File: src/rtl/gray_counter.sv
`default_nettype none
// ============================================================================
//  Module      : gray_counter
//  Description : Parametrised synchronous up/down counter with parallel load,
//                wrap-around or saturating limits, and a terminal-count pulse.
//                The count is held in binary and also presented as reflected
//                Gray code. Both outputs are registered from the same next
//                state, so they always agree with each other.
//  Revision    : 1.0 - initial release
// ============================================================================
module gray_counter #(
  parameter int WIDTH   = 4,
  parameter bit WRAP_EN = 1'b1
) (
  input  logic             clk,
  input  logic             rst,
  input  logic             en,
  input  logic             up_dn,
  input  logic             load,
  input  logic [WIDTH-1:0] load_bin,
  output logic [WIDTH-1:0] binary,
  output logic [WIDTH-1:0] gray,
  output logic             wrap,
  output logic             at_limit
);

  localparam logic [WIDTH-1:0] c_max  = '1;
  localparam logic [WIDTH-1:0] c_zero = '0;
  localparam logic [WIDTH-1:0] c_one  = {{(WIDTH-1){1'b0}}, 1'b1};

  logic [WIDTH-1:0] binary_q, binary_d;
  logic [WIDTH-1:0] gray_q, gray_d;
  logic             wrap_q, wrap_d;
  logic             w_at_max;
  logic             w_at_zero;
  logic             w_wrap_allowed;

  // Wrap/saturate policy is fixed at elaboration time.
  generate
    if (WRAP_EN) begin : g_wrap
      assign w_wrap_allowed = 1'b1;
    end else begin : g_sat
      assign w_wrap_allowed = 1'b0;
    end
  endgenerate

  assign w_at_max  = (binary_q == c_max);
  assign w_at_zero = (binary_q == c_zero);

  // Next-state: load beats counting; at a limit either wrap (with pulse) or hold.
  // Gray is derived from the next binary value so both registers move together.
  always_comb begin
    binary_d = binary_q;
    wrap_d   = 1'b0;
    if (load) begin
      binary_d = load_bin;
    end else if (en) begin
      if (up_dn) begin
        if (!w_at_max) begin
          binary_d = binary_q + c_one;
        end else if (w_wrap_allowed) begin
          binary_d = c_zero;
          wrap_d   = 1'b1;
        end
      end else begin
        if (!w_at_zero) begin
          binary_d = binary_q - c_one;
        end else if (w_wrap_allowed) begin
          binary_d = c_max;
          wrap_d   = 1'b1;
        end
      end
    end
    gray_d = binary_d ^ (binary_d >> 1);
  end

  // State registers with synchronous reset taking precedence over everything.
  always_ff @(posedge clk) begin
    if (rst) begin
      binary_q <= c_zero;
      gray_q   <= c_zero;
      wrap_q   <= 1'b0;
    end else begin
      binary_q <= binary_d;
      gray_q   <= gray_d;
      wrap_q   <= wrap_d;
    end
  end

  assign binary   = binary_q;
  assign gray     = gray_q;
  assign wrap     = wrap_q;
  assign at_limit = up_dn ? w_at_max : w_at_zero;

endmodule
`default_nettype wire

File: config.mk
export PLATFORM = ihp-sg13g2
export DESIGN_NAME = gray_counter
export DESIGN_NICKNAME = d
export VERILOG_FILES = /design/src/rtl/gray_counter.sv
export SDC_FILE = /design/constraint.sdc
export NUM_CORES = 1
export LEC_CHECK = 0
export ABC_CLOCK_PERIOD_IN_PS = 1000
export BUFFER_PORTS_ARGS = -buffer_cell sg13g2_buf_2
export CAP_MARGIN = 10
export CORE_AREA = 20 20 83 86
export DETAILED_ROUTE_END_ITERATION = 8
export DIE_AREA = 0 0 103 106
export PLACE_DENSITY = 0.51
export SLEW_MARGIN = 0
export SYNTH_ARGS = -nofsm -noshare
export SYNTH_HDL_FRONTEND = slang
export SYNTH_SLANG_ARGS = --single-unit
File: constraint.sdc
create_clock -name clk -period 1 [get_ports clk]
set_input_delay 0.15 -clock clk [delete_from_list [all_inputs] [get_ports clk]]
set_output_delay 0.15 -clock clk [all_outputs]
set_load 0.005 [all_outputs]
==> run metrics <==
area of the multi-input gates=410 sq um; port bufs=18; leading area contributor after synthesis=dfrbpq_1; Overall Power=728 uW; Worst-Margin Slew=140 ps; pins over their fanout limit=0; sw frac=0.182; fill count=271; Placed Area=1060 sq um; starting DRC count in detailed routing=61; gate count after technology mapping=47; Fmax=1030 MHz; share of cells above drive strength 1=0.321; Clock Pin Slew Worst Setup and Hold Paths=50 ps; DR vias/cell=4.85; Max Slew Vio Count=0; # rows=16; CP endpoint kind=register; Initial Utilization=0.218; core area=3770 sq um; post-synth cell types=18; Int Pwr=595 uW; Vias=378; hold crit path type=primary input to register; crit start category=register; GPL Wtd Cong=0.518; commonest non-fill, non-tap cells in the layout=buf_2, tiehi, xnor2_1; first-pass GRT wire length=2610 um; largest net degree at the start of global routing=9; Bufs on Longest Clock Path=2; CTS root buffer=buf_2; clock share of power=0.171; Rel. slew slack=0.944; worst path arrival time=1000 ps; final WL=1680 um; pwr dens=668 nW/um^2; Mean Syn Cell Area=17.5 sq um; Post-Syn Area=822 sq um; worst-path fanout max=7; Max VDD drop=2160 uV; DRT antenna net count=0; Final nets=89; die area=10900 sq um; Sink Count=8; max-cap violation count=0; NetSw=132 uW; Synth area leaders=dfrbpq_1, xnor2_1, mux2_1; final hold violations=0; area grow syn2layout=32.7%; logic gate share of total power=0.168; Remaining Overflow, GRT=0; H-tree levels=1; P_leak=169 nW; die width=103 um; endpoints failing setup=0; synth warn=1; Worst Skew=5.95 ps; # IOs=19; Worst Path Class, Setup=register to register; final instance area=1090 sq um; number of global-route vias before repair=405; Post-DP HPWL=1430 um; Inserted Diodes=0; antenna violations before repair=0; TritonCTS clock tree=done; Die Span Y=106 um; worst path required time=1030 ps; Seq/Total Area, Yosys=0.477; GR Util All Layers=0.0231; commonest non-fill, non-tap cell in the layout=buf_2; CTS Buf Count=3; Wirelength per Cell=21.5 um; unrepaired setup endpoints after global routing=yes; Synth Register Bits=8; top_reg_cell synth=dfrbpq_1; Reg power frac=0.661; tap cell count=0; later-pin clock latency in the skew report=150 ps; DRT Pass-1 Iters=3; fin crit share=0.971; status=completed; minimum clock period=971 ps; storage element area=397 sq um; post-synth top area share=0.477; # DRC=0
==> flip-flops by register name, summed over array words and instances (netlist names) <==
| name | count |
|---|---|
| binary | 4 |
| gray | 3 |
| wrap | 1 |
==> worst max-delay path, stage by stage, from the launching register on <==
cell      delay, ps
dfrbpq_2        230
nor3_1          110
o21ai_1         100
xnor2_1         110
mux2_1          140
mux2_1          160
==> final timing paths <==
path	end	slack, ps	from	cells after the start
max	gray[1]	30	binary[0]	5
min	binary[3]	170	rst	2
max reg2reg	gray[1]	30	binary[0]	5
min reg2reg	binary[3]	460	binary[3]	3
==> cells by family after synthesis <==
kind of cell / Yosys count / synth area share
AO/OA/AOI/OAI: 7 / 0.0861
XOR/XNOR: 7 / 0.124
buffers and inverters: 2 / 0.0155
flip-flops: 8 / 0.477
multiplexers: 3 / 0.0662
other: 1 / 0.00883
AND/OR/NAND/NOR: 19 / 0.223
==> per-layer routing <==
| layer | track usage | up-vias | routed length, um |
|---|---|---|---|
| Metal5 | 0 | - | 0 |
| Metal4 | 0 | 0 | 0 |
| Metal3 | 0.0372 | 0 | 827 |
| Metal2 | 0.0584 | 159 | 850 |
| Metal1 | - | 219 | - |
==> Yosys cell counts (2+ instances only) <==
cell / count
nand2_1: 4
dfrbpq_1: 8
nor2_1: 4
a21o_1: 2
o21ai_1: 3
nor2b_1: 3
and3_1: 2
xnor2_1: 7
mux2_1: 3
nand3_1: 2
a21oi_1: 2
==> cell type report <==
class,count,area share
Timing Repair Buffer,22,0.176
Tie cell,8,0.0532
Inverter,1,0.00499
Sequential cell,8,0.364
Multi-Input combinational cell,36,0.376
Clock buffer,3,0.0250
==> through the flow <==
step | worst slack, ps | std cells | TNS, ps | hold WS (ps) | utilization
6_report | 28.9 | 78 | 0 | 169 | 0.289
5_1_grt | -58.1 | 78 | -127 | 168 | 0.289
4_1_cts | 4.51 | 78 | 0 | 171 | 0.288
3_5_place_dp | -21.4 | 75 | -21.4 | 338 | 0.280
3_3_place_gp | -2.39 | 75 | -2.39 | 342 | 0.280
2_1_floorplan | 45.4 | 54 | 0 | 203 | -
==> power by group through the flow <==
stage	clock [mW]	combinational (mW)	sequential (mW)
2_1_floorplan	0	0.0654	0.483
5_1_grt	0.142	0.137	0.483
6_report	0.124	0.122	0.481
4_1_cts	0.130	0.125	0.480
3_3_place_gp	0	0.125	0.484
3_5_place_dp	0	0.125	0.485
==> timing repair <==
item / CTS / global route
setup buffers: 0 / 0
resized for setup: 1 / 2
endpoints found under the setup margin: 4 / 5
pin swaps: 0 / 5
hold buffers: 0 / 0
Note: power is estimated with default switching activity, not from simulation.
